The PDK used here is IHP SG13G2 with a modified .lib file: the timing, capacitance and power values were changed, while the .lef, .gds and wire RC files are unchanged. All results below are for the modified .lib, and differ from what the original PDK gives.

File: config.mk
export PLATFORM = ihp-sg13g2
export DESIGN_NAME = reg_linear_mac
export DESIGN_NICKNAME = d
export VERILOG_FILES = /design/src/rtl/reg_linear_mac.sv
export SDC_FILE = /design/constraint.sdc
export NUM_CORES = 1
export LEC_CHECK = 0
export ABC_AREA = 1
export BUFFER_PORTS_ARGS = -buffer_cell sg13g2_buf_2
export CORE_MARGIN = 24
export CORE_UTILIZATION = 35
export CTS_CLUSTER_DIAMETER = 30
export DETAILED_ROUTE_END_ITERATION = 12
export LIB_FILES = /design/modified/sg13g2_stdcell_typ_1p20V_25C.lib
export PLACE_DENSITY_LB_ADDON = 0.08
export SLEW_MARGIN = 20
export SYNTH_ARGS = -nofsm -noshare
export SYNTH_HDL_FRONTEND = slang
export SYNTH_SLANG_ARGS = --single-unit
File: constraint.sdc
create_clock -name clk -period 4.1 [get_ports clk]
set_clock_uncertainty 0.1 [all_clocks]
set_input_delay 0.82 -clock clk [delete_from_list [all_inputs] [get_ports clk]]
set_output_delay 0.82 -clock clk [all_outputs]
set_load 0.1 [all_outputs]
File: src/rtl/reg_linear_mac.sv
// Multi-feature linear estimator: predict = bias + sum(w[i]*x[i]) over a valid/ready feature stream,
// one MAC per cycle, with a loadable coefficient bank and a saturated, registered result.
module reg_linear_mac #(
  parameter int FEAT_W    = 16,
  parameter int COEF_W    = 16,
  parameter int MAX_PARAM = 8,
  parameter int ACC_W     = 40,
  parameter int OUT_W     = 32,
  localparam int AW       = $clog2(MAX_PARAM + 1)
) (
  input  logic              clk,
  input  logic              r0,
  input  logic              coef_we,
  input  logic [AW-1:0]     coef_addr,
  input  logic [COEF_W-1:0] coef_data,
  input  logic              start,
  input  logic [7:0]        n_param,
  input  logic              feat_valid,
  input  logic [FEAT_W-1:0] feat_data,
  output logic              feat_ready,
  output logic [OUT_W-1:0]  predict,
  output logic              r,
  output logic              busy,
  output logic              sat,
  output logic              err
);
  localparam int PROD_W = FEAT_W + COEF_W + 1;
  localparam logic [1:0] S_IDLE  = 2'd0;
  localparam logic [1:0] S_ACCUM = 2'd1;
  localparam logic [1:0] S_DONE  = 2'd2;
  localparam logic [7:0] MAX_N   = 8'(MAX_PARAM);

  logic [1:0]              state_q, state_d;
  logic [7:0]              n_q, n_d;
  logic [7:0]              idx_q, idx_d;
  logic signed [ACC_W-1:0] acc_q, acc_d;
  logic                    err_lat_q, err_lat_d;
  logic [COEF_W-1:0]       bias_q, bias_d;
  logic [COEF_W-1:0]       w_q [MAX_PARAM];
  logic [COEF_W-1:0]       w_d [MAX_PARAM];
  logic [OUT_W-1:0]        predict_q, predict_d;
  logic                    r_q, r_d;
  logic                    busy_q, busy_d;
  logic                    sat_q, sat_d;
  logic                    err_q, err_d;
  logic                    feat_ready_q, feat_ready_d;

  logic [COEF_W-1:0]        w_sel;
  logic signed [PROD_W-1:0] feat_x, w_x, prod;
  logic signed [ACC_W-1:0]  prod_ext, bias_ext;
  logic [OUT_W:0]           sat_pack;

  // Clamp to the signed OUT_W range; the top bit of the result flags a clamp.
  function automatic logic [OUT_W:0] sat_fn(input logic [ACC_W-1:0] a);
    logic [ACC_W-OUT_W:0] top;
    logic [OUT_W:0]       res;
    top = a[ACC_W-1:OUT_W-1];
    if ((&top) || (~|top)) begin
      res = {1'b0, a[OUT_W-1:0]};
    end else if (a[ACC_W-1]) begin
      res = {1'b1, 1'b1, {(OUT_W-1){1'b0}}};
    end else begin
      res = {1'b1, 1'b0, {(OUT_W-1){1'b1}}};
    end
    return res;
  endfunction

  // Weight selection and signed product of the zero-extended feature.
  always_comb begin
    w_sel = {COEF_W{1'b0}};
    for (int i = 0; i < MAX_PARAM; i++) begin
      w_sel = (idx_q == 8'(i)) ? w_q[i] : w_sel;
    end
    feat_x   = {{(COEF_W + 1){1'b0}}, feat_data};
    w_x      = {{(FEAT_W + 1){w_sel[COEF_W-1]}}, w_sel};
    prod     = feat_x * w_x;
    prod_ext = {{(ACC_W - PROD_W){prod[PROD_W-1]}}, prod};
    bias_ext = {{(ACC_W - COEF_W){bias_q[COEF_W-1]}}, bias_q};
  end

  // Next-state, coefficient bank and output-register logic.
  always_comb begin
    state_d   = state_q;
    n_d       = n_q;
    idx_d     = idx_q;
    acc_d     = acc_q;
    err_lat_d = err_lat_q;
    bias_d    = bias_q;
    w_d       = w_q;
    case (state_q)
      S_IDLE: begin
        if (start) begin
          n_d       = (n_param > MAX_N) ? MAX_N : n_param;
          err_lat_d = (n_param > MAX_N);
          acc_d     = bias_ext;
          idx_d     = 8'd0;
          state_d   = (n_d == 8'd0) ? S_DONE : S_ACCUM;
        end else if (coef_we) begin
          // Addresses beyond the bank simply match nothing.
          bias_d = (coef_addr == {AW{1'b0}}) ? coef_data : bias_q;
          for (int i = 0; i < MAX_PARAM; i++) begin
            w_d[i] = (coef_addr == AW'(i + 1)) ? coef_data : w_q[i];
          end
        end else begin
          state_d = S_IDLE;
        end
      end
      S_ACCUM: begin
        if (feat_valid) begin
          acc_d = acc_q + prod_ext;
          idx_d = idx_q + 8'd1;
          if (idx_q == n_q - 8'd1) begin
            state_d = S_DONE;
          end else begin
            state_d = S_ACCUM;
          end
        end else begin
          state_d = S_ACCUM;
        end
      end
      S_DONE: begin
        state_d = S_IDLE;
      end
      default: begin
        state_d = S_IDLE;
      end
    endcase

    sat_pack     = sat_fn(acc_d);
    r_d          = (state_d == S_DONE);
    busy_d       = (state_d != S_IDLE);
    feat_ready_d = (state_d == S_ACCUM);
    // Result registers load on entry to DONE so they are valid alongside r.
    if (state_d == S_DONE) begin
      predict_d = sat_pack[OUT_W-1:0];
      sat_d     = sat_pack[OUT_W];
      err_d     = err_lat_d;
    end else begin
      predict_d = predict_q;
      sat_d     = sat_q;
      err_d     = err_q;
    end
  end

  // State, datapath, coefficient bank and output flops.
  always_ff @(posedge clk or negedge r0) begin
    if (!r0) begin
      state_q      <= S_IDLE;
      n_q          <= 8'd0;
      idx_q        <= 8'd0;
      acc_q        <= {ACC_W{1'b0}};
      err_lat_q    <= 1'b0;
      bias_q       <= {COEF_W{1'b0}};
      for (int i = 0; i < MAX_PARAM; i++) begin
        w_q[i] <= {COEF_W{1'b0}};
      end
      predict_q    <= {OUT_W{1'b0}};
      r_q          <= 1'b0;
      busy_q       <= 1'b0;
      sat_q        <= 1'b0;
      err_q        <= 1'b0;
      feat_ready_q <= 1'b0;
    end else begin
      state_q      <= state_d;
      n_q          <= n_d;
      idx_q        <= idx_d;
      acc_q        <= acc_d;
      err_lat_q    <= err_lat_d;
      bias_q       <= bias_d;
      w_q          <= w_d;
      predict_q    <= predict_d;
      r_q          <= r_d;
      busy_q       <= busy_d;
      sat_q        <= sat_d;
      err_q        <= err_d;
      feat_ready_q <= feat_ready_d;
    end
  end

  assign predict    = predict_q;
  assign r          = r_q;
  assign busy       = busy_q;
  assign sat        = sat_q;
  assign err        = err_q;
  assign feat_ready = feat_ready_q;

endmodule
File: ihp-sg13g2_excerpts/config.mk
# Some lines of ihp-sg13g2/config.mk
# A value set with ?= is a default, which the design's own settings replace.
export DONT_USE_CELLS += \
sg13g2_lgcp_1 \
sg13g2_sighold \
sg13g2_slgcp_1 \
sg13g2_dfrbp_2
export MIN_ROUTING_LAYER    ?= Metal2
export MAX_ROUTING_LAYER    ?= Metal5
File: ihp-sg13g2_excerpts/tech.lef
# Some lines of ihp-sg13g2/lef/sg13g2_tech.lef
LAYER Metal2
  TYPE ROUTING ;
  DIRECTION VERTICAL ;
  PITCH 0.48 ;
  WIDTH 0.20 ;
END Metal2
LAYER Metal3
  TYPE ROUTING ;
  DIRECTION HORIZONTAL ;
  PITCH 0.42 ;
  WIDTH 0.20 ;
END Metal3
LAYER Metal4
  TYPE ROUTING ;
  DIRECTION VERTICAL ;
  PITCH 0.48 ;
  WIDTH 0.20 ;
END Metal4
LAYER Metal5
  TYPE ROUTING ;
  DIRECTION HORIZONTAL ;
  PITCH 0.42 ;
  WIDTH 0.20 ;
END Metal5
# Some lines of ihp-sg13g2/lef/sg13g2_stdcell.lef
SITE CoreSite
  CLASS CORE ;
  SIZE 0.48 BY 3.78 ;
END CoreSite
File: ihp-sg13g2_excerpts/setRC.tcl
# Some lines of ihp-sg13g2/setRC.tcl
# Resistance in kohm and capacitance in pF, per um of wire. Final timing uses extracted values instead.
set_layer_rc -layer Metal2 -resistance 2.53519E-03 -capacitance 1.69121E-04
set_layer_rc -layer Metal3 -resistance 1.54329E-03 -capacitance 1.82832E-04
set_layer_rc -layer Metal4 -resistance 6.31424E-04 -capacitance 1.66454E-04
set_layer_rc -layer Metal5 -resistance 6.84051E-04 -capacitance 8.57431E-05
set_wire_rc -signal -resistance 2.07259E-03 -capacitance 1.73072E-04
set_wire_rc -clock -resistance 2.48603E-03 -capacitance 1.44812E-04
File: ihp-sg13g2_excerpts/modified/cells.lib
/* modified .lib (not the original values) */
/* Excerpt of the modified library that the flow read. Cells: for some kinds of gate, the type with
   the most total area after synthesis of run 1. Some cells of the worst setup path after synthesis
   of run 1 are included. Delay tables are given for some arcs of that path, cut to the rows and
   columns near its slews and loads. Of an arc's conditions, only those that set its delay on the
   path are kept. Further tables are examples, with their first few index points only. Everything
   else is left out. */
/* /design/modified/sg13g2_stdcell_typ_1p20V_25C.lib (modified) */
library (sg13g2_stdcell_typ_1p20V_25C) {
  delay_model : table_lookup;
  capacitive_load_unit (1,pf);
  leakage_power_unit : "1pW";
  time_unit : "1ns";
  voltage_unit : "1V";
  nom_voltage : 1.2;
  power_lut_template (POWER_7x7ds1) {
    variable_1 : input_transition_time;
    variable_2 : total_output_net_capacitance;
  }
  lu_table_template (TIMING_DELAY_7x7ds1) {
    variable_1 : input_net_transition;
    variable_2 : total_output_net_capacitance;
  }
  power_lut_template (passive_POWER_7x1ds1) {
    variable_1 : input_transition_time;
  }
  cell (sg13g2_a21oi_1) {
    area : 9.072;
    cell_leakage_power : 81.2787;
    pin (Y) {
      direction : "output";
      function : "!((A1*A2)+B1)";
      timing () {
        related_pin : "A1";
        timing_sense : negative_unate;
        timing_type : combinational;
        cell_rise (TIMING_DELAY_7x7ds1) {
          index_1 ("0.0186, 0.0966, 0.174");
          index_2 ("0.001, 0.0234");
          values ( \
            "0.0520703, 0.19836", \
            "0.0806391, 0.23439", \
            "0.0962776, 0.264682" \
          );
        }
      }
    }
    pin (A1) {
      direction : "input";
      capacitance : 0.00319476;
    }
    pin (A2) {
      direction : "input";
      capacitance : 0.00323246;
    }
    pin (B1) {
      direction : "input";
      capacitance : 0.00305099;
    }
  }
  cell (sg13g2_and2_1) {
    area : 9.072;
    cell_leakage_power : 92.1987;
    pin (X) {
      direction : "output";
      function : "(A*B)";
      timing () {
        related_pin : "A";
        timing_sense : positive_unate;
        timing_type : combinational;
        cell_rise (TIMING_DELAY_7x7ds1) {
          index_1 ("0.0186, 0.0966");
          index_2 ("0.001, 0.0234");
          values ( \
            "0.0649715, 0.13238", \
            "0.0965175, 0.16488" \
          );
        }
      }
    }
    pin (A) {
      direction : "input";
      capacitance : 0.00246628;
    }
    pin (B) {
      direction : "input";
      capacitance : 0.00246004;
    }
  }
  cell (sg13g2_buf_16) {
    area : 45.36;
    pin (X) {
      direction : "output";
      function : "A";
      timing () {
        related_pin : "A";
        timing_sense : positive_unate;
        timing_type : combinational;
        cell_fall (TIMING_DELAY_7x7ds1) {
          index_1 ("0.0186, 0.0966");
          index_2 ("0.001, 0.3744, 0.624");
          values ( \
            "0.0492359, 0.101057, 0.128943", \
            "0.0781225, 0.130953, 0.158771" \
          );
        }
      }
    }
    pin (A) {
      direction : "input";
      capacitance : 0.0187549;
    }
  }
  cell (sg13g2_buf_8) {
    area : 23.5872;
    cell_leakage_power : 685.763;
    pin (X) {
      direction : "output";
      function : "A";
    }
    pin (A) {
      direction : "input";
      capacitance : 0.00942236;
    }
  }
  cell (sg13g2_dfrbpq_1) {
    area : 48.9888;
    cell_leakage_power : 484.99;
    pin (Q) {
      direction : "output";
      function : "IQ";
      timing () {
        related_pin : "CLK";
        timing_sense : non_unate;
        timing_type : rising_edge;
        cell_rise (TIMING_DELAY_7x7ds1) {
          index_1 ("0.0186, 0.0966, 0.174");
          index_2 ("0.001, 0.0234");
          values ( \
            "0.123486, 0.175029", \
            "0.153168, 0.205165", \
            "0.173446, 0.225348" \
          );
        }
      }
    }
    pin (CLK) {
      direction : "input";
      capacitance : 0.00288047;
      internal_power () {
        rise_power (passive_POWER_7x1ds1) {
          index_1 ("0.0186, 0.0966");
          values ( \
            "0.0193319, 0.0186559" \
          );
        }
      }
    }
    pin (D) {
      direction : "input";
      capacitance : 0.0014764;
    }
    pin (RESET_B) {
      direction : "input";
      capacitance : 0.00529013;
    }
    ff (IQ,IQN) {
      clear : "RESET_B'";
      clocked_on : "CLK";
      next_state : "D";
    }
  }
  cell (sg13g2_inv_1) {
    area : 5.4432;
    cell_leakage_power : 73.7137;
    pin (Y) {
      direction : "output";
      function : "!(A)";
      timing () {
        related_pin : "A";
        timing_sense : negative_unate;
        timing_type : combinational;
        cell_rise (TIMING_DELAY_7x7ds1) {
          index_1 ("0.0186, 0.0966");
          index_2 ("0.001, 0.0234, 0.039");
          values ( \
            "0.0205647, 0.0848969, 0.128137", \
            "0.0398334, 0.127379, 0.172342" \
          );
        }
      }
    }
    pin (A) {
      direction : "input";
      capacitance : 0.00298215;
    }
  }
  cell (sg13g2_nand2_1) {
    area : 7.2576;
    cell_leakage_power : 74.746;
    pin (Y) {
      direction : "output";
      function : "!(A*B)";
      timing () {
        related_pin : "A";
        timing_sense : negative_unate;
        timing_type : combinational;
        cell_fall (TIMING_DELAY_7x7ds1) {
          index_1 ("0.0186, 0.0966");
          index_2 ("0.001, 0.0234");
          values ( \
            "0.0262299, 0.108004", \
            "0.0460501, 0.144071" \
          );
        }
      }
    }
    pin (A) {
      direction : "input";
      capacitance : 0.00314566;
    }
    pin (B) {
      direction : "input";
      capacitance : 0.00324615;
    }
  }
  cell (sg13g2_nor2_1) {
    area : 7.2576;
    cell_leakage_power : 56.388;
    pin (Y) {
      direction : "output";
      function : "!(A+B)";
      timing () {
        related_pin : "A";
        timing_sense : negative_unate;
        timing_type : combinational;
        cell_rise (TIMING_DELAY_7x7ds1) {
          index_1 ("0.0186, 0.0966, 0.174");
          index_2 ("0.001, 0.0234");
          values ( \
            "0.0339778, 0.140063", \
            "0.0531446, 0.165272", \
            "0.0635591, 0.187269" \
          );
        }
      }
      internal_power () {
        related_pin : "B";
        rise_power (POWER_7x7ds1) {
          index_1 ("0.0186, 0.0966, 0.174");
          index_2 ("0.001, 0.0234, 0.039");
          values ( \
            "0.00343525, 0.00407778, 0.00408163", \
            "0.00330696, 0.00368824, 0.00374286", \
            "0.00354394, 0.00365422, 0.0036835" \
          );
        }
      }
    }
    pin (A) {
      direction : "input";
      capacitance : 0.00301027;
    }
    pin (B) {
      direction : "input";
      capacitance : 0.00288987;
    }
  }
  cell (sg13g2_o21ai_1) {
    area : 9.072;
    cell_leakage_power : 143.103;
    pin (Y) {
      direction : "output";
      function : "!((A1+A2)*B1)";
      timing () {
        related_pin : "A1";
        timing_sense : negative_unate;
        timing_type : combinational;
        cell_rise (TIMING_DELAY_7x7ds1) {
          index_1 ("0.0186, 0.0966");
          index_2 ("0.001, 0.0234");
          values ( \
            "0.0808782, 0.270589", \
            "0.115371, 0.309799" \
          );
        }
      }
    }
    pin (A1) {
      direction : "input";
      capacitance : 0.0030344;
    }
    pin (A2) {
      direction : "input";
      capacitance : 0.00300654;
    }
    pin (B1) {
      direction : "input";
      capacitance : 0.00288867;
    }
  }
  cell (sg13g2_or2_2) {
    area : 10.8864;
    cell_leakage_power : 205.105;
    pin (X) {
      direction : "output";
      function : "(A+B)";
      timing () {
        related_pin : "A";
        timing_sense : positive_unate;
        timing_type : combinational;
        cell_rise (TIMING_DELAY_7x7ds1) {
          index_1 ("0.0186, 0.0966, 0.174");
          index_2 ("0.001, 0.0468");
          values ( \
            "0.0772298, 0.160297", \
            "0.125422, 0.20938", \
            "0.158342, 0.244787" \
          );
        }
      }
    }
    pin (A) {
      direction : "input";
      capacitance : 0.00260346;
    }
    pin (B) {
      direction : "input";
      capacitance : 0.00242065;
    }
  }
  cell (sg13g2_xnor2_1) {
    area : 14.5152;
    cell_leakage_power : 262.935;
    pin (Y) {
      direction : "output";
      function : "!(A^B)";
      internal_power () {
        related_pin : "B";
        rise_power (POWER_7x7ds1) {
          index_1 ("0.0186, 0.0966, 0.174");
          index_2 ("0.001, 0.0234");
          values ( \
            "0.00835239, 0.00831768", \
            "0.00799834, 0.00816388", \
            "0.0080042, 0.00817851" \
          );
        }
      }
    }
    pin (A) {
      direction : "input";
      capacitance : 0.00444121;
    }
    pin (B) {
      direction : "input";
      capacitance : 0.00401976;
    }
  }
  cell (sg13g2_xor2_1) {
    area : 14.5152;
    pin (X) {
      direction : "output";
      function : "(A^B)";
      timing () {
        related_pin : "B";
        timing_sense : positive_unate;
        timing_type : combinational;
        when : "!A";
        cell_rise (TIMING_DELAY_7x7ds1) {
          index_1 ("0.0186, 0.0966");
          index_2 ("0.001, 0.0234");
          values ( \
            "0.0486582, 0.132176", \
            "0.0690144, 0.153943" \
          );
        }
      }
    }
    pin (A) {
      direction : "input";
      capacitance : 0.00453876;
    }
    pin (B) {
      direction : "input";
      capacitance : 0.00405713;
    }
  }
}
The following results are with the modified .lib, not the original.
# ---- Word-level counts from Yosys, hierarchy flattened
# Cells that the tools add are included.
dict set report op_classes {
  addsub 3
  mul 1
  n_lt_le_gt_ge 1
  eq_ne 21
  n_mux 25
  bitwise_logic 1
  reduce_logical 21
}
# op count
set op_table {}
lappend op_table {{2-to-1 mux 16 bit} 8}
lappend op_table {{2-to-1 mux 40 bit} 2}
lappend op_table {{case mux 40 bit (2 select lines)} 1}
lappend op_table {{adder 40 x 33 -> 40 bit} 1}
lappend op_table {{AND reduction 4 bit} 9}
lappend op_table {{multiplier 17 x 16 -> 33 bit} 1}
lappend op_table {{2-to-1 mux 33 bit} 1}
lappend op_table {{== test 8 x 3 -> 1 bit, second input constant} 4}
lappend op_table {{2-to-1 mux 32 bit} 1}
lappend op_table {{2-to-1 mux 8 bit} 3}
lappend op_table {{== test 4 x 3 -> 1 bit, second input constant} 4}
lappend op_table {{== test 8 x 2 -> 1 bit, second input constant} 2}
lappend op_table {{logical NOT 8 bit} 2}
lappend op_table {{case mux 8 bit (2 select lines)} 1}
lappend op_table {{2-to-1 mux 2 bit} 5}
lappend op_table {{AND reduction 9 bit} 1}
lappend op_table {{OR reduction 9 bit} 1}
lappend op_table {{adder 8 x 1 -> 8 bit, second input constant} 1}
lappend op_table {{== test 4 x 2 -> 1 bit, second input constant} 2}
lappend op_table {{== test 8 x 1 -> 1 bit, second input constant} 1}
lappend op_table {{== test 8 bit} 1}
lappend op_table {{greater-than comparator 8 x 4 -> 1 bit, second input constant} 1}
lappend op_table {{subtractor 8 x 1 -> 8 bit, second input constant} 1}
lappend op_table {{== test 2 x 1 -> 1 bit, second input constant} 2}
lappend op_table {{14 further kinds} 17}
dict set report totals {
  register_bits 240
  input_bits 49
  out_inout_bits 37
  wordCells 93
}

# ---- Logic depth before layout (Yosys ltp)
# Gate-level depths: netlist of run 1.
dict set report depth {
  ltp_word 17
  mapped_depth 66
  mapped_depth_nobuf 61
}

# ---- Worst setup path after synthesis of run 1
# No wires, ideal clock.
dict set report synth_path {
  path_kind {input port to flip-flop}
  start {input feat_data[1]}
  end {register predict_q[19] (netlist: predict[19])}
  setup_time_ps 92
  t_arrival_ps 3536
  t_required_ps 3908
  path_slack_ps 372
  cell_stages 54
  path_buffers 4
  path_cell_list {buf_8 -> inv_1 -> buf_4 -> nor2_2 -> xnor2_1 -> nor2_1 -> nor2b_2 -> xor2_1 -> xor2_1 -> nor2_1 -> xnor2_1 -> xor2_1 -> xor2_1 -> xnor2_1 -> xnor2_1 -> xnor2_1 -> nor2b_2 -> nor2_2 -> [... 18 more ...] -> nor2b_2 -> nor2b_2 -> nor2b_1 -> nor2b_2 -> xnor2_1 -> nand2_2 -> nand2_2 -> nand2_2 -> nand2_1 -> nor3_1 -> nand3_1 -> nor2_1 -> nor2b_2 -> buf_8 -> buf_16 -> nor2b_2 -> nor2b_2 -> nor2b_2}
}
dict set report synth_via {
  elab_chain_len 8
  word_cells_on_any_way 10
  classes_between {1 x add/sub; 1 x mul; 4 x mux; 4 x reduce/logical}
}
# item line_no
set synth_rtl {}
lappend synth_rtl {{start: declaration} 19} ;# input logic [FEAT_W-1:0] feat_data,
lappend synth_rtl {{multiplier 17 x 16 -> 33 bit *} 76} ;# prod = feat_x * w_x;
lappend synth_rtl {{adder 40 x 33 -> 40 bit *} 110} ;# acc_d = acc_q + prod_ext;
lappend synth_rtl {{2-to-1 mux 40 bit *} 109} ;# if (feat_valid) begin
lappend synth_rtl {{case mux 40 bit (2 select lines) *} 90} ;# case (state_q)
lappend synth_rtl {{via acc_d[32]} 36} ;# logic signed [ACC_W-1:0] acc_q, acc_d;
lappend synth_rtl {{OR reduction 9 bit} 58} ;# if ((&top) || (~|top)) begin
lappend synth_rtl {{logical NOT 1 bit} 58}
lappend synth_rtl {{logical OR 1 bit *} 58}
lappend synth_rtl {{2-to-1 mux 33 bit *} 58}
lappend synth_rtl {{end signal: assignment} 157} ;# predict_q <= {OUT_W{1'b0}};
lappend synth_rtl {{end signal: assignment} 171} ;# predict_q <= predict_d;
lappend synth_rtl {{end: declaration} 41} ;# logic [OUT_W-1:0] predict_q, predict_d;
# Mark *: on every way through the listed nets, which the timed path passes. The rest lies on a longest branch.
# A chain may end at the register's enable or synchronous reset.

# ---- Worst setup path after layout of run 1
dict set report layout_path {
  start {register idx_q[4]}
  end {register predict_q[6] (netlist: predict[6])}
}
dict set report layout_via {
  elab_chain_len 17
  word_cells_on_any_way 31
  classes_between {1 x add/sub; 1 x mul; 9 x eq/ne; 15 x mux; 5 x reduce/logical}
}
# item line_no
set layout_rtl {}
lappend layout_rtl {{start: declaration} 35} ;# logic [7:0] idx_q, idx_d;
lappend layout_rtl {{start signal: assignment} 166} ;# idx_q <= idx_d;
lappend layout_rtl {{logical NOT 8 bit} 72} ;# w_sel = (idx_q == 8'(i)) ? w_q[i] : w_sel;
lappend layout_rtl {{2-to-1 mux 16 bit (7 in a row)} 72}
lappend layout_rtl {{2-to-1 mux 16 bit *} 72}
lappend layout_rtl {{multiplier 17 x 16 -> 33 bit *} 76}
lappend layout_rtl {{adder 40 x 33 -> 40 bit *} 110}
lappend layout_rtl {{2-to-1 mux 40 bit *} 109}
lappend layout_rtl {{case mux 40 bit (2 select lines) *} 90}
lappend layout_rtl {{via acc_d[39]} 36}
lappend layout_rtl {{OR reduction 9 bit} 58}
lappend layout_rtl {{logical NOT 1 bit} 58}
lappend layout_rtl {{logical OR 1 bit} 58}
lappend layout_rtl {{2-to-1 mux 33 bit *} 58}
# Marked as above.

# ---- Use of the excerpt's cells after synthesis of run 1
# cell count total_area_um2
set synth_cells_by_type {}
lappend synth_cells_by_type {dfrbpq_1 234 11463.4}
lappend synth_cells_by_type {xnor2_1 326 4732.0}
lappend synth_cells_by_type {xor2_1 256 3715.9}
lappend synth_cells_by_type {nor2_1 461 3345.8}
lappend synth_cells_by_type {nand2_1 422 3062.7}
lappend synth_cells_by_type {a21oi_1 172 1560.4}
lappend synth_cells_by_type {o21ai_1 168 1524.1}
lappend synth_cells_by_type {inv_1 214 1164.8}
lappend synth_cells_by_type {buf_8 39 919.9}
lappend synth_cells_by_type {buf_16 9 408.2}
lappend synth_cells_by_type {and2_1 33 299.4}
lappend synth_cells_by_type {or2_2 1 10.9}
lappend synth_cells_by_type {{other types (25)} 861 8930.7}
lappend synth_cells_by_type {{all cells} 3196 41138.2}

# ---- Cell delays on the worst setup path before layout of run 1
# No wires, ideal clock.
dict set report synth_launch {
  path_kind {input port to flip-flop}
  input_arrival_ns 0.8200
}
# cell arc edges in_slew_ns fanout output_load_pF cell_delay_ns
set synth_arcs {}
lappend synth_arcs {buf_8 {A to X} {fall to fall} 0.0000 6 0.0176 0.0468}
lappend synth_arcs {inv_1 {A to Y} {fall to rise} 0.0168 2 0.0072 0.0379}
lappend synth_arcs {buf_4 {A to X} {rise to rise} 0.0368 10 0.0380 0.0865}
lappend synth_arcs {nor2_2 {A to Y} {rise to fall} 0.0427 3 0.0102 0.0362}
lappend synth_arcs {xnor2_1 {B to Y} {fall to fall} 0.0254 2 0.0068 0.0640}
lappend synth_arcs {nor2_1 {B to Y} {fall to rise} 0.0405 1 0.0058 0.0574}
lappend synth_arcs {nor2b_2 {A to Y} {rise to fall} 0.0563 2 0.0068 0.0309}
lappend synth_arcs {xor2_1 {B to X} {fall to fall} 0.0233 2 0.0068 0.0641}
lappend synth_arcs {xor2_1 {B to X} {fall to fall} 0.0411 2 0.0074 0.0700}
lappend synth_arcs {nor2_1 {A to Y} {fall to rise} 0.0449 2 0.0067 0.0682}
lappend synth_arcs {xnor2_1 {A to Y} {rise to rise} 0.0613 2 0.0070 0.0704}
lappend synth_arcs {xor2_1 {B to X} {rise to rise} 0.0604 2 0.0080 0.0858}
lappend synth_arcs {{[... 30 more ...]} -- -- -- -- -- --}
lappend synth_arcs {nand2_2 {A to Y} {rise to fall} 0.0228 1 0.0060 0.0348}
lappend synth_arcs {nand2_2 {A to Y} {fall to rise} 0.0286 3 0.0103 0.0322}
lappend synth_arcs {nand2_1 {A to Y} {rise to fall} 0.0367 1 0.0028 0.0377}
lappend synth_arcs {nor3_1 {C to Y} {fall to rise} 0.0279 1 0.0032 0.0628}
lappend synth_arcs {nand3_1 {A to Y} {rise to fall} 0.0655 1 0.0030 0.0629}
lappend synth_arcs {nor2_1 {A to Y} {fall to rise} 0.0505 1 0.0058 0.0649}
lappend synth_arcs {nor2b_2 {A to Y} {rise to fall} 0.0556 1 0.0093 0.0337}
lappend synth_arcs {buf_8 {A to X} {fall to fall} 0.0265 5 0.0610 0.0686}
lappend synth_arcs {buf_16 {A to X} {fall to fall} 0.0299 10 0.0546 0.0609}
lappend synth_arcs {nor2b_2 {A to Y} {fall to rise} 0.0206 1 0.0058 0.0368}
lappend synth_arcs {nor2b_2 {A to Y} {rise to fall} 0.0356 1 0.0055 0.0245}
lappend synth_arcs {nor2b_2 {A to Y} {fall to rise} 0.0214 1 0.0015 0.0266}
dict set report synth_path_end {
  t_arrival_ns 3.5364
  t_required_ns 3.9084
  path_slack_ns 0.3720
}

The following results are with the modified .lib, not the original.
==> flow_results.org, run 1 <==
** Run status
- Run status :: finished, violations left
- Failing checks :: max-fanout violations, negative setup slack

** Timing
- At the pin with the least slew margin, the transition time is around 450 ps.
- Final-report max-slew violation count :: 0
- Relative max-transition margin :: ~82%
- The max-fanout violation count was 1.
- After layout, the worst path uses 103% of the clock period.
- Hold Fails Final Rpt :: 0
- Total setup violations reported at the end of the flow :: 33
- Derived from the worst setup path, the maximum achievable clock frequency is roughly 240 MHz.
- Shortest period the worst path allows :: 4210 ps
- Setup repair after global routing could not meet its margin everywhere.
- Final setup slack of the worst path :: -108 ps

** Final layout
- Counting the fill cells in the layout gives roughly 7400.
- In the final design database the tool counted between 4000 and 5000 nets.
- The number of antenna diodes in the final layout is 0.
- Layout area overhead :: 28.7%
- Cells with a size suffix above 1 make up 17.0% of the layout.

** Clock network
- TritonCTS built the clock tree.
- Maximum clock insertion buffer count :: 3
- Hold repair after CTS inserted 0 buffers.
- Root buffer cell :: sg13g2_buf_16
- H-tree lvl count :: 4
- Clock input transition at the sequential cells of the worst setup and hold paths :: ~20 ps
- Clock Sink Count :: between 200 and 250
- For the worst-skew pair, the clock arrives at the later sink with an insertion delay of between 200 and 300 ps.
- Clock buffers created by TritonCTS :: 82

** Synthesis
- Number of different library cells in the post-synthesis netlist :: 37
- Net Count, Synth :: 3245
- Cell Area, Synth :: 41100 um^2
- Post-synthesis compound-gate area fraction :: 9.79%
- The synthesized design spends more area on one cell type than any other, namely sg13g2_dfrbpq_1.
- For this run, the number of Yosys warnings is 1.
- Synthesis-stage register bit count :: around 230
- The share of the Yosys chip area taken by registers is 27.9%.
- Area share of the largest cell type after synthesis :: 27.9%
- Of the post-synthesis cell area, the part taken by muxes is 0%.
- Simple-gate portion of the synthesized area :: 33.2%
- Yosys attributes the largest share of cell area to sg13g2_dfrbpq_1 28%, sg13g2_xnor2_1 12%, sg13g2_xor2_1 9.0%, sg13g2_nor2_1 8.1%, sg13g2_nand2_1 7.4%.
- Xor and xnor fraction of the mapped netlist area :: about a fifth
- The most used flip-flop cell after synthesis is sg13g2_dfrbpq_1.
- Synthesis produced 3196 cells.
- Sorting the synthesized cells by how often they occur yields 461 x sg13g2_nor2_1, 422 x sg13g2_nand2_1, 326 x sg13g2_xnor2_1.
- Most frequently used cell type in the post-synthesis netlist :: sg13g2_nor2_1
- After synthesis, the largest family of logic cells by area is simple AND/OR/NAND/NOR gates.
- Average cell area after synthesis :: 12.9 um^2

** GRT
- Total congestion overflow :: 0
- Entering global routing, the biggest net connects 17 pins.
- The first global-routing pass estimated between 150000 and 200000 um of wire.
- Vias in the first global route :: 22757
- The initial antenna violation count is 0.
- GRT Total Usage :: about 8.6%

** Floorplan
- Once the floorplan was initialized, standard cells occupied a little over a third of the core.
- Row generation in the floorplan step produced 90 rows.
- Die width :: 391 um
- Vertical extent of the die :: approximately 390 um
- Number of placed I/O pins :: 86
- Area of the core region :: approximately 120000 um^2
- Across the placement rows, the number of tap cells is 0.
- Die area :: 153000 um^2

** Worst setup path
- Crit-path slowest cell :: sg13g2_nor3_2
- Crit-path max cell delay :: roughly 170 ps
- By instance count, the cell type seen most on the critical path is sg13g2_nor2b_2.
- Data required time at the worst endpoint :: 4150 ps
- For the worst flop-to-flop path, the logic depth is between 60 and 70.
- Sort of element at the start of the critical path :: flip-flop
- Of all nets on the critical path, the largest fanout is 8.
- Kind of critical path :: reg -> reg
- Endpoint arrival time on the critical path :: 4260 ps
- Critical Path Sink Type :: flip-flop

** Placement
- The wire-length estimate of the detail-placed layout is 84800 um.
- Before CTS, the worst setup slack after placement is -229 ps.
- Total of buffers placed on input and output ports :: 85
- At the end of routability-driven placement, the weighted congestion stood at 0.482.

** Drt
- Detailed routing placed a total of 2120 um of wire on Metal4.
- The count of nets left with antenna violations once routing finished came out at 0.
- Via-per-instance ratio :: ~5.3
- Detailed Route WL :: ~100000 um
- Summing over every cut layer, the via total after detailed routing is 22341.
- DRC violations left :: 0
- Routed Metal2 length :: 57600 um
- The first TritonRoute pass finished after 5 iterations.
- The routed design uses about 42000 um of Metal3 wire.
- For this block, the initial DRC count from the detailed router was 907.
- Dividing the detail-routed wire length by the instance count gives 24.1 um.

** Worst hold path
- Number of cells traversed by the worst hold path :: 2
- The path class of the tightest hold or removal check is reg -> reg.

** Run
- The tool flagged a number of max-cap violations equal to 0.
-- metrics by stage --
step	hold slack [ps]	utilization, %	std cells	TNS, ps	cell area, um^2
after CTS	141	44.9	4194	-1810	52400
after global routing	151	45.4	4218	-15520	52900
after floorplan	125	-	3196	0	41100
after global placement	133	40.2	3999	-5370	46800
final	141	45.4	4218	-3060	52900
after detailed placement	136	40.2	3999	-6750	46800
-- logic make-up after synthesis --
kind of cell / after synthesis
flops: 234
xor+xnor: 582
buf+inv: 378
simple gates: 1583
compound gates: 419
-- layout make-up --
class	instances	area [um^2]	share of cell area, %
inverter	236	1360	2.57
timing repair buffer	1025	8830	16.7
sequential	234	11500	21.7
multi-input combinational	2584	26400	49.9
clock buffer	107	4640	8.76
clock inverter	32	220	0.415
-- layout by cell type (no fill, tap or decap), drive strengths merged --
cell and instances:
buf 1132, nor2 522, nand2 459, nor2b 351, xnor2 326, inv 268, xor2 256, dfrbpq 234
a21oi 178, o21ai 168, nand2b 101, nor3 51, nand3 47, a22oi 41, and2 33, a21o 29
nand3b 7, nor4 6, nand4 4, a221oi 3, or2 2
-- sequential cells by signal, summed over array words and instances, names as in the netlist --
signal	count
n_q	4
err	1
sat	1
bias_q	16
err_lat_q	1
r	1
state_q	1
busy	1
idx_q	8
predict	32
w_q	128
acc_q	40
-- timing repair --
action,4_1_cts,5_1_grt
gates resized for setup,35,77
pin swaps,28,97
gates cloned,0,0
setup buffers,56,44
endpoints found under the setup margin,33,40
-- layer usage --
layer	up-vias	track usage (%)	share of wire, %
Metal3	264	13.0	41
Metal1	12150	-	-
Metal5	-	0	0
Metal2	9927	22.0	57
Metal4	0	0.207	2.1
-- critical path: cells and delay by family, from the launching register on --
kind | cells | cell delay [ps]
AND/OR/NAND/NOR | 35 | 1870
buffers and inverters | 14 | 930
XOR/XNOR | 9 | 750
AO/OA/AOI/OAI | 3 | 250
flip-flops | 1 | 140
-- final timing paths --
check / start / slack (ps) / endpoint
min in group asynchronous: r0 / 690 / w_q[0]
worst max register to register: idx_q[4] / -110 / predict[6]
worst min register to register: w_q[4] / 140 / w_q[4]
worst max-delay path: idx_q[4] / -110 / predict[6]
worst min-delay path: w_q[4] / 140 / w_q[4]
max in group asynchronous: r0 / 2390 / w_q[9]
Power of run 1 is left out: the tool's default activity adds up to more than one toggle a clock period on the data nets, which glitch-free logic cannot reach.
==> run 2: changes to the inputs <==
- ABC_AREA: 1 -> default
The following results are with the modified .lib, not the original.
==> flow_results.org, run 2 <==
** Run status
- Run status :: finished, violations left
- Failing checks :: max-fanout violations, negative setup slack

** Drt
- Via-per-instance ratio :: 5.79 (+9.3%)
- Initial detailed-routing violation count :: 1766 (+95%)
- The wire length on Metal3 came to 58900 um (+40%).
- The total wire length is 135000 um (+33%).
- The number of vias in the routed layout came to 29204 (+31%).
- Uppermost signal routing layer after detailed routing :: Metal5
- Detailed-routing iteration count for the pre-antenna-repair pass :: 7 (+2)
- The DRC violations left came to 0 (unchanged).
- Routed Metal2 length :: 70400 um (+22%)
- Post-DR wirelength/cell :: 26.8 um (+11%)
- Routed length on Metal4 :: 5880 um (+180%)
- The final antenna-violating net count came to 0 (unchanged).

** Final layout
- FILL cells :: 8136 (+11%)
- Area of the multi-input gates :: 30800 um^2 (+16%)
- The number of diodes is 0 (unchanged).
- The library cell used most frequently in the layout, excluding fill and tap cells, is sg13g2_buf_1.
- Relative to the synthesized area, the layout overhead comes to 33.8%.
- Top reg by flops :: w_q
- Flip-flop count of the largest register, all copies and words added :: 128 (unchanged)
- The library cells used most frequently in the layout, excluding fill and tap cells, are 1371 x sg13g2_buf_1, 367 x sg13g2_xnor2_1, 339 x sg13g2_nand2_1, 309 x sg13g2_buf_2, 295 x sg13g2_o21ai_1.
- Share of layout cells above drive strength 1 :: 11.9% (-5.1 points)
- The flip-flop and latch area came to 11500 um^2 (about the same).
- The count of nets after finishing is 5052 (+20%).

** Synthesis
- The total standard cell area after synthesis was 46300 um^2 (+13%).
- The mean post-synth cell area was 13.1 um^2 (+1.7%).
- Area share of the largest cell type after synthesis :: 24.8% (-3.1 points)
- The number of warnings reported in the yosys synthesis log was 1 (unchanged).
- The post-synthesis net count came to 3587 (+11%).
- Number of different library cells in the post-synthesis netlist :: 44 (+19%)
- Synthesized netlist cell count :: 3538 (+11%)
- Of all cell types, the one taking the most synthesized area is sg13g2_dfrbpq_1.
- In the synthesized netlist, the cells that appear most often are 367 x sg13g2_xnor2_1, 350 x sg13g2_nand2_1, 295 x sg13g2_o21ai_1.
- Synthesis-stage register bit count :: 234 (unchanged)
- Yosys instantiated no cell more often than sg13g2_xnor2_1.
- Ranked by total cell area, the synthesized netlist is headed by sg13g2_dfrbpq_1 25%, sg13g2_xnor2_1 12%, sg13g2_mux2_1 7.8%, sg13g2_o21ai_1 5.8%, sg13g2_nand2_1 5.5%.
- Synth Flop Type :: sg13g2_dfrbpq_1
- The part of the Yosys area used for sequential elements is 24.8% (-3.1 points).

** GRT
- The number of global-route vias before repair was 28910 (+27%).
- The initial antenna violation count came to 0 (unchanged).
- Global-route wire length before repair :: 203000 um (+30%)
- GRT Total Usage :: 10.1% (+1.5 points)
- The global route total overflow is 0 (unchanged).
- The pin count of the biggest net entering global routing came to 17 (unchanged).

** Floorplan
- Vertical extent of the die :: 412 um (+5.4%)
- Number of rows created at floorplan :: 95 (+5.6%)
- Well-Tap Cells :: 0 (unchanged)
- The initial standard-cell utilization of the core came to 35.5% (+0.21 points).
- Area of the core region :: 130000 um^2 (+12%)
- The die area was 170000 um^2 (+11%).
- Die width :: 412 um (+5.4%)
- The top-level I/O count was 86 (unchanged).

** Clock network
- Hold-fix buffers at CTS :: 0 (unchanged)
- The total CTS buffers is 76 (-7.3%).
- The root buffer cell chosen for the clock tree is sg13g2_buf_16.
- The largest buffer count on any clock path was 3 (unchanged).
- Worst-Skew Late Latency :: 240 ps (about the same)
- TritonCTS built the clock tree.
- The sink count of the clock tree came to 234 (unchanged).
- Clock input transition at the sequential cells of the worst setup and hold paths :: 20 ps (about the same)
- H-tree lvl count :: 4 (unchanged)

** Timing
- The worst relative slew slack came to 69.9% (-12 points).
- Setup repair after global routing could not meet its margin everywhere.
- The highest clock rate was 180 MHz (-24%).
- The max-fanout violation count was 1 (unchanged).
- Fin crit share :: 135% (+33 points)
- Transition time of the tightest slew-check pin :: 754 ps (+302 ps)
- Hold Fails Final Rpt :: 0 (unchanged)
- Shortest period the worst path allows :: 5550 ps (+1340 ps)
- Total setup violations reported at the end of the flow :: 53 (+61%)
- Final setup slack of the worst path :: -1450 ps (-1340 ps)
- The number of slew-limit violations in the final report is 0 (unchanged).

** Worst setup path
- Data required time at the worst endpoint :: 4140 ps (about the same)
- The setup path with the least slack is of type reg -> reg.
- STA classifies the critical path startpoint as a flip-flop.
- On the critical path, the stage with the largest delay is an instance of sg13g2_a221oi_1.
- Endpoint arrival time on the critical path :: 5590 ps (+1330 ps)
- STA classifies the critical path endpoint as a flip-flop.
- Crit-path max cell delay :: 230 ps (+60 ps)
- The highest net fanout along the worst path was 7 (-1).

** Worst hold path
- The min-delay analysis places its worst path in the category reg -> reg.

** Placement
- The placed wire-length estimate after detailed placement was 115000 um (+35%).
- The number of input and output port buffers inserted was 85 (unchanged).
- The final weighted congestion in routability-driven placement is 0.529 (+9.8%).
- The worst setup slack after placement came to -1600 ps (-1370 ps).

** Run
- The total of max-cap violations was 0 (unchanged).
[run 2: cell types whose count changed in the layout (fill, tap and decap cells not counted), sizes merged, moves of 101 or more]
cell | previous run | this run
xor2 | 256 | 132
buf | 1132 | 1868
nor2b | 351 | 57
nor2 | 522 | 259
inv | 268 | 162
nand3 | 47 | 148
mux2 | 0 | 202
nand2 | 459 | 353
a21o | 29 | 131
o21ai | 168 | 295
[run 2: final cells by class]
cell class,instances,area share (%)
clock inverter,34,0.372
sequential,234,18.5
timing repair buffer,1784,24.2
clock buffer,84,6.04
multi-input combinational,2779,49.6
inverter,128,1.26
[run 2: path summary, 6_finish.rpt]
kind	startpoint	slack (ps)	to	cells after the start
max	idx_q[0]	-1450	predict[21]	49
max in group asynchronous	r0	2280	w_q[25]	6
min reg2reg	bias_q[14]	140	bias_q[14]	1
min	bias_q[14]	140	bias_q[14]	1
min in group asynchronous	r0	790	w_q[68]	2
max reg2reg	idx_q[0]	-1450	predict[21]	49
[run 2: cell families after synthesis]
family                 share of synthesized area, %
AO/OA/AOI/OAI                                  18.2
flip-flops                                     24.8
XOR/XNOR                                       15.6
multiplexers                                   8.74
AND/OR/NAND/NOR                                23.2
buffers and inverters                          9.45
[run 2: routing by layer]
metal	vias up	GRT usage [%]
Metal2	13285	24.7
Metal4	10	0.417
Metal5	-	0
Metal3	761	16.1
Metal1	15148	-
[run 2: critical path, delay by kind of cell, from the launching register on]
kind,cells,cell delay [ps]
flip-flops,1,160
buffers and inverters,20,1590
XOR/XNOR,1,150
AND/OR/NAND/NOR,8,890
AO/OA/AOI/OAI,20,2590
[run 2: repair_timing]
item / 4_1_cts / 5_1_grt
endpoints found under the setup margin: 57 / 58
resized for setup: 58 / 45
pin swaps: 100 / 77
setup buffers: 66 / 47
[run 2: per-stage QoR]
step | utilization (%) | setup TNS, ps | hold slack (ps) | cell area, um^2 | instances
floorplan | - | -38060 | 128 | 46700 | 3538
CTS | 47.2 | -53420 | 140 | 61600 | 5025
global route | 47.5 | -78400 | 148 | 62000 | 5043
finish | 47.5 | -55410 | 142 | 62000 | 5043
detailed placement | 43.5 | -65870 | 140 | 56800 | 4843
global placement | 43.5 | -62510 | 139 | 56800 | 4843
Power of run 2 is left out for the same reason.
==> run 3: changes to the inputs <==
--- a/config.mk
+++ b/config.mk
@@ -13,5 +13,5 @@
 export LIB_FILES = /design/modified/sg13g2_stdcell_typ_1p20V_25C.lib
 export PLACE_DENSITY_LB_ADDON = 0.08
-export SLEW_MARGIN = 20
+export REMOVE_ABC_BUFFERS = 1
 export SYNTH_ARGS = -nofsm -noshare
 export SYNTH_HDL_FRONTEND = slang
==> constraint.sdc (replaced) <==
create_clock -name clk -period 4.1 [get_ports clk]
set_clock_uncertainty 0.1 [all_clocks]
set_input_delay 0.615 -clock clk [delete_from_list [all_inputs] [get_ports clk]]
set_output_delay 0.615 -clock clk [all_outputs]
set_load 0.1 [all_outputs]
The following results are with the modified .lib, not the original.
==> flow_results.org, run 3 (synthesis gave the netlist of run 2 again) <==
** Run status
- Run status :: finished, violations left
- The checks that failed: max-fanout violations, negative setup slack.

** Floorplan
- The die area was 170000 um^2 (unchanged).
- Die width :: 412 um (unchanged)
- The initial standard-cell utilization of the core was 35.5% (unchanged).
- The top-level I/O count came to 86 (unchanged).
- The floorplan row count was 95 (unchanged).
- Well-Tap Cells :: 0 (unchanged)
- Vertical extent of the die :: 412 um (unchanged)
- Area of the core region :: 130000 um^2 (unchanged)

** Drt
- The post-detailed-route wirelength per cell is 26.8 um (-0.14%).
- The Metal2 wire length is 69500 um (-1.3%).
- Detailed Route WL :: 134000 um (-0.71%)
- Metal3 wirelength from detailed routing :: 58300 um (-0.98%)
- The count of routing violations after the opening detailed-route iteration is 1500 (-15%).
- The detailed-routing iteration count for the pre-antenna-repair pass was 5 (-2).
- The number of vias in the routed layout came to 29103 (-0.35%).
- The detailed-route vias per instance was 5.80 (+0.23%).
- DRC violations left :: 0 (unchanged)
- The routed length on Metal4 is 6440 um (+9.5%).
- Final antenna-violating net count :: 0 (unchanged)

** Timing
- The max-fanout violation count is 1 (unchanged).
- The smallest setup slack after layout was -1570 ps (-119 ps).
- The actual slew at the worst max-slew pin came to 970 ps (+217 ps).
- The count of final hold-check violations was 0 (unchanged).
- The final critical-path share of the clock period came to 138% (+2.9 points).
- The highest clock rate is 176 MHz (-2.1%).
- Final-report max-slew violation count :: 0 (unchanged)
- The time the final worst path needs with I/O delays and setup was 5670 ps (+119 ps).
- The worst relative slew slack came to 61.3% (-8.6 points).
- The number of setup violations in the final report was 54 (+1.9%).
- Setup repair after global routing could not meet its margin everywhere.

** Clock network
- Root buffer cell :: sg13g2_buf_16
- The sink count of the clock tree was 234 (unchanged).
- The post-CTS clock slew at the launch and capture registers of the worst setup and hold paths came to 20 ps (about the same).
- Maximum clock insertion buffer count :: 3 (unchanged)
- H-tree lvl count :: 4 (unchanged)
- The total CTS buffers was 79 (+3.9%).
- TritonCTS built the clock tree.
- The hold buffer count at cts is 0 (unchanged).
- The clock network latency to the later pin of the worst-skew pair came to 260 ps (+20 ps).

** Worst setup path
- Crit-path slowest cell :: sg13g2_a221oi_1
- Cell depth of the worst flop-to-flop path :: 49 (unchanged)
- The required time of the critical path is 4150 ps (about the same).
- Crit-path max cell delay :: 230 ps (about the same)
- Kind of critical path :: reg -> reg
- Critical Path Sink Type :: flip-flop
- Sort of element at the start of the critical path :: flip-flop
- Endpoint arrival time on the critical path :: 5720 ps (+130 ps)
- Critical R2R Launch :: idx_q[0]
- The buffers plus inverters on the worst setup path was 19 (-5.0%).
- Counting stages on the worst path, the most repeated cell is sg13g2_buf_2.
- Cell family contributing the most delay on the critical path :: compound AO/OA/AOI/OAI gates
- Critical path fanouts, max :: 8 (+1)
- RR Endpoint :: predict[28]
- Setup slack, reg-to-reg :: -1570 ps (-120 ps)

** GRT
- Antenna violations before repair :: 0 (unchanged)
- Maximum number of pins on one net before global-route repair :: 17 (unchanged)
- The first-pass GRT wire length came to 203000 um (-0.34%).
- The all-layer global routing usage came to 10.1% (-0.025 points).
- Total congestion overflow :: 0 (unchanged)
- The number of global-route vias before repair came to 28998 (+0.30%).

** Final layout
- Finished Core Util :: 47.1% (-0.45 points)
- Compared with the post-synthesis result, the final layout area differs by 32.6%.
- The count of nets after finishing was 5025 (-0.53%).
- The fraction of layout cells with a size suffix above 1 came to 11.0% (-0.91 points).
- Commonest non-fill, non-tap cell in the layout :: sg13g2_buf_1
- Commonest cells after routing, fill and taps aside :: 1369 x sg13g2_buf_1, 367 x sg13g2_xnor2_1, 342 x sg13g2_nand2_1, 295 x sg13g2_o21ai_1, 294 x sg13g2_buf_2
- More flip-flops sit in one register than any other, and that register is w_q.
- The number of diodes came to 0 (unchanged).
- The filler cell count was 8163 (+0.33%).
- The number of flip-flops in the largest register is 128 (unchanged).

** Run
- Max-cap violations :: 0 (unchanged)

** Placement
- Post-DP HPWL :: 113000 um (-1.3%)
- Total of buffers placed on input and output ports :: 85 (unchanged)
- Last weighted congestion value of the routability-driven placer :: 0.529 (-0.17%)

** Worst hold path
- In this run the most critical hold path is launched from bias_q[5].
- The number of cells on the worst hold path came to 1 (unchanged).
- The worst hold path terminates at bias_q[5].
- Worst min-delay path class :: reg -> reg
-- run 3: cell count changes in the layout (fill, tap and decap cells not counted), moves of 4 or more --
| cell | before | now |
|---|---|---|
| sg13g2_buf_2 | 309 | 294 |
| sg13g2_buf_8 | 62 | 56 |
| sg13g2_nor3_1 | 51 | 57 |
| sg13g2_nor3_2 | 10 | 4 |
| sg13g2_inv_1 | 133 | 138 |
| sg13g2_inv_8 | 4 | 0 |
-- run 3: worst reg2reg max path, delay by kind of cell, from the launching register on --
family | cells | stage delay (ps)
buffers and inverters | 19 | 1590
AO/OA/AOI/OAI | 18 | 2520
XOR/XNOR | 1 | 80
AND/OR/NAND/NOR | 10 | 1030
flip-flops | 1 | 150
multiplexers | 1 | 120
-- run 3: per-layer routing --
| metal | up-vias | global-route usage, % | part of all wire, % |
|---|---|---|---|
| Metal1 | 15094 | - | - |
| Metal2 | 13182 | 24.4 | 52 |
| Metal3 | 823 | 16.1 | 43 |
| Metal4 | 4 | 0.682 | 4.8 |
| Metal5 | - | 0 | 0.018 |
-- run 3: cell type report --
type / instances / area, um^2 / share of cell area, %
Clock buffer: 86 / 3810 / 6.21
Clock inverter: 33 / 234 / 0.381
Inverter: 128 / 709 / 1.16
Multi-Input combinational cell: 2779 / 30700 / 49.9
Sequential cell: 234 / 11500 / 18.7
Timing Repair Buffer: 1754 / 14500 / 23.6
-- run 3: how the worst max path moves through the flow --
stage	from	to	slack, ps	depth (start not counted)
3_3_place_gp	feat_data[6]	predict[10]	-1810	40
6_report	idx_q[0]	predict[28]	-1570	49
2_1_floorplan	idx_q[0]	predict[0]	-3270	30
4_1_cts	idx_q[0]	predict[9]	-1440	43
5_1_grt	idx_q[0]	predict[2]	-2040	47
3_5_place_dp	feat_data[6]	predict[9]	-1870	40
-- run 3: repair_timing --
| item | CTS | global route |
|---|---|---|
| setup buffers | 45 | 52 |
| pin swaps | 92 | 84 |
| endpoints found under the setup margin | 55 | 57 |
| resized for setup | 35 | 65 |
| endpoints found under the hold margin | 0 | 0 |
-- run 3: per-stage QoR --
stage	setup WS [ps]	std cells	setup TNS, ps	hold slack [ps]	instance area [um^2]
after CTS	-1440	4969	-54360	143	60700
after global placement	-1810	4808	-76660	140	56100
after floorplan	-3270	3141	-155090	128	42600
final	-1570	5014	-61240	140	61400
after detailed placement	-1870	4808	-77640	140	56100
after global routing	-2040	5014	-85270	148	61400
Power of run 3 is left out for the same reason.
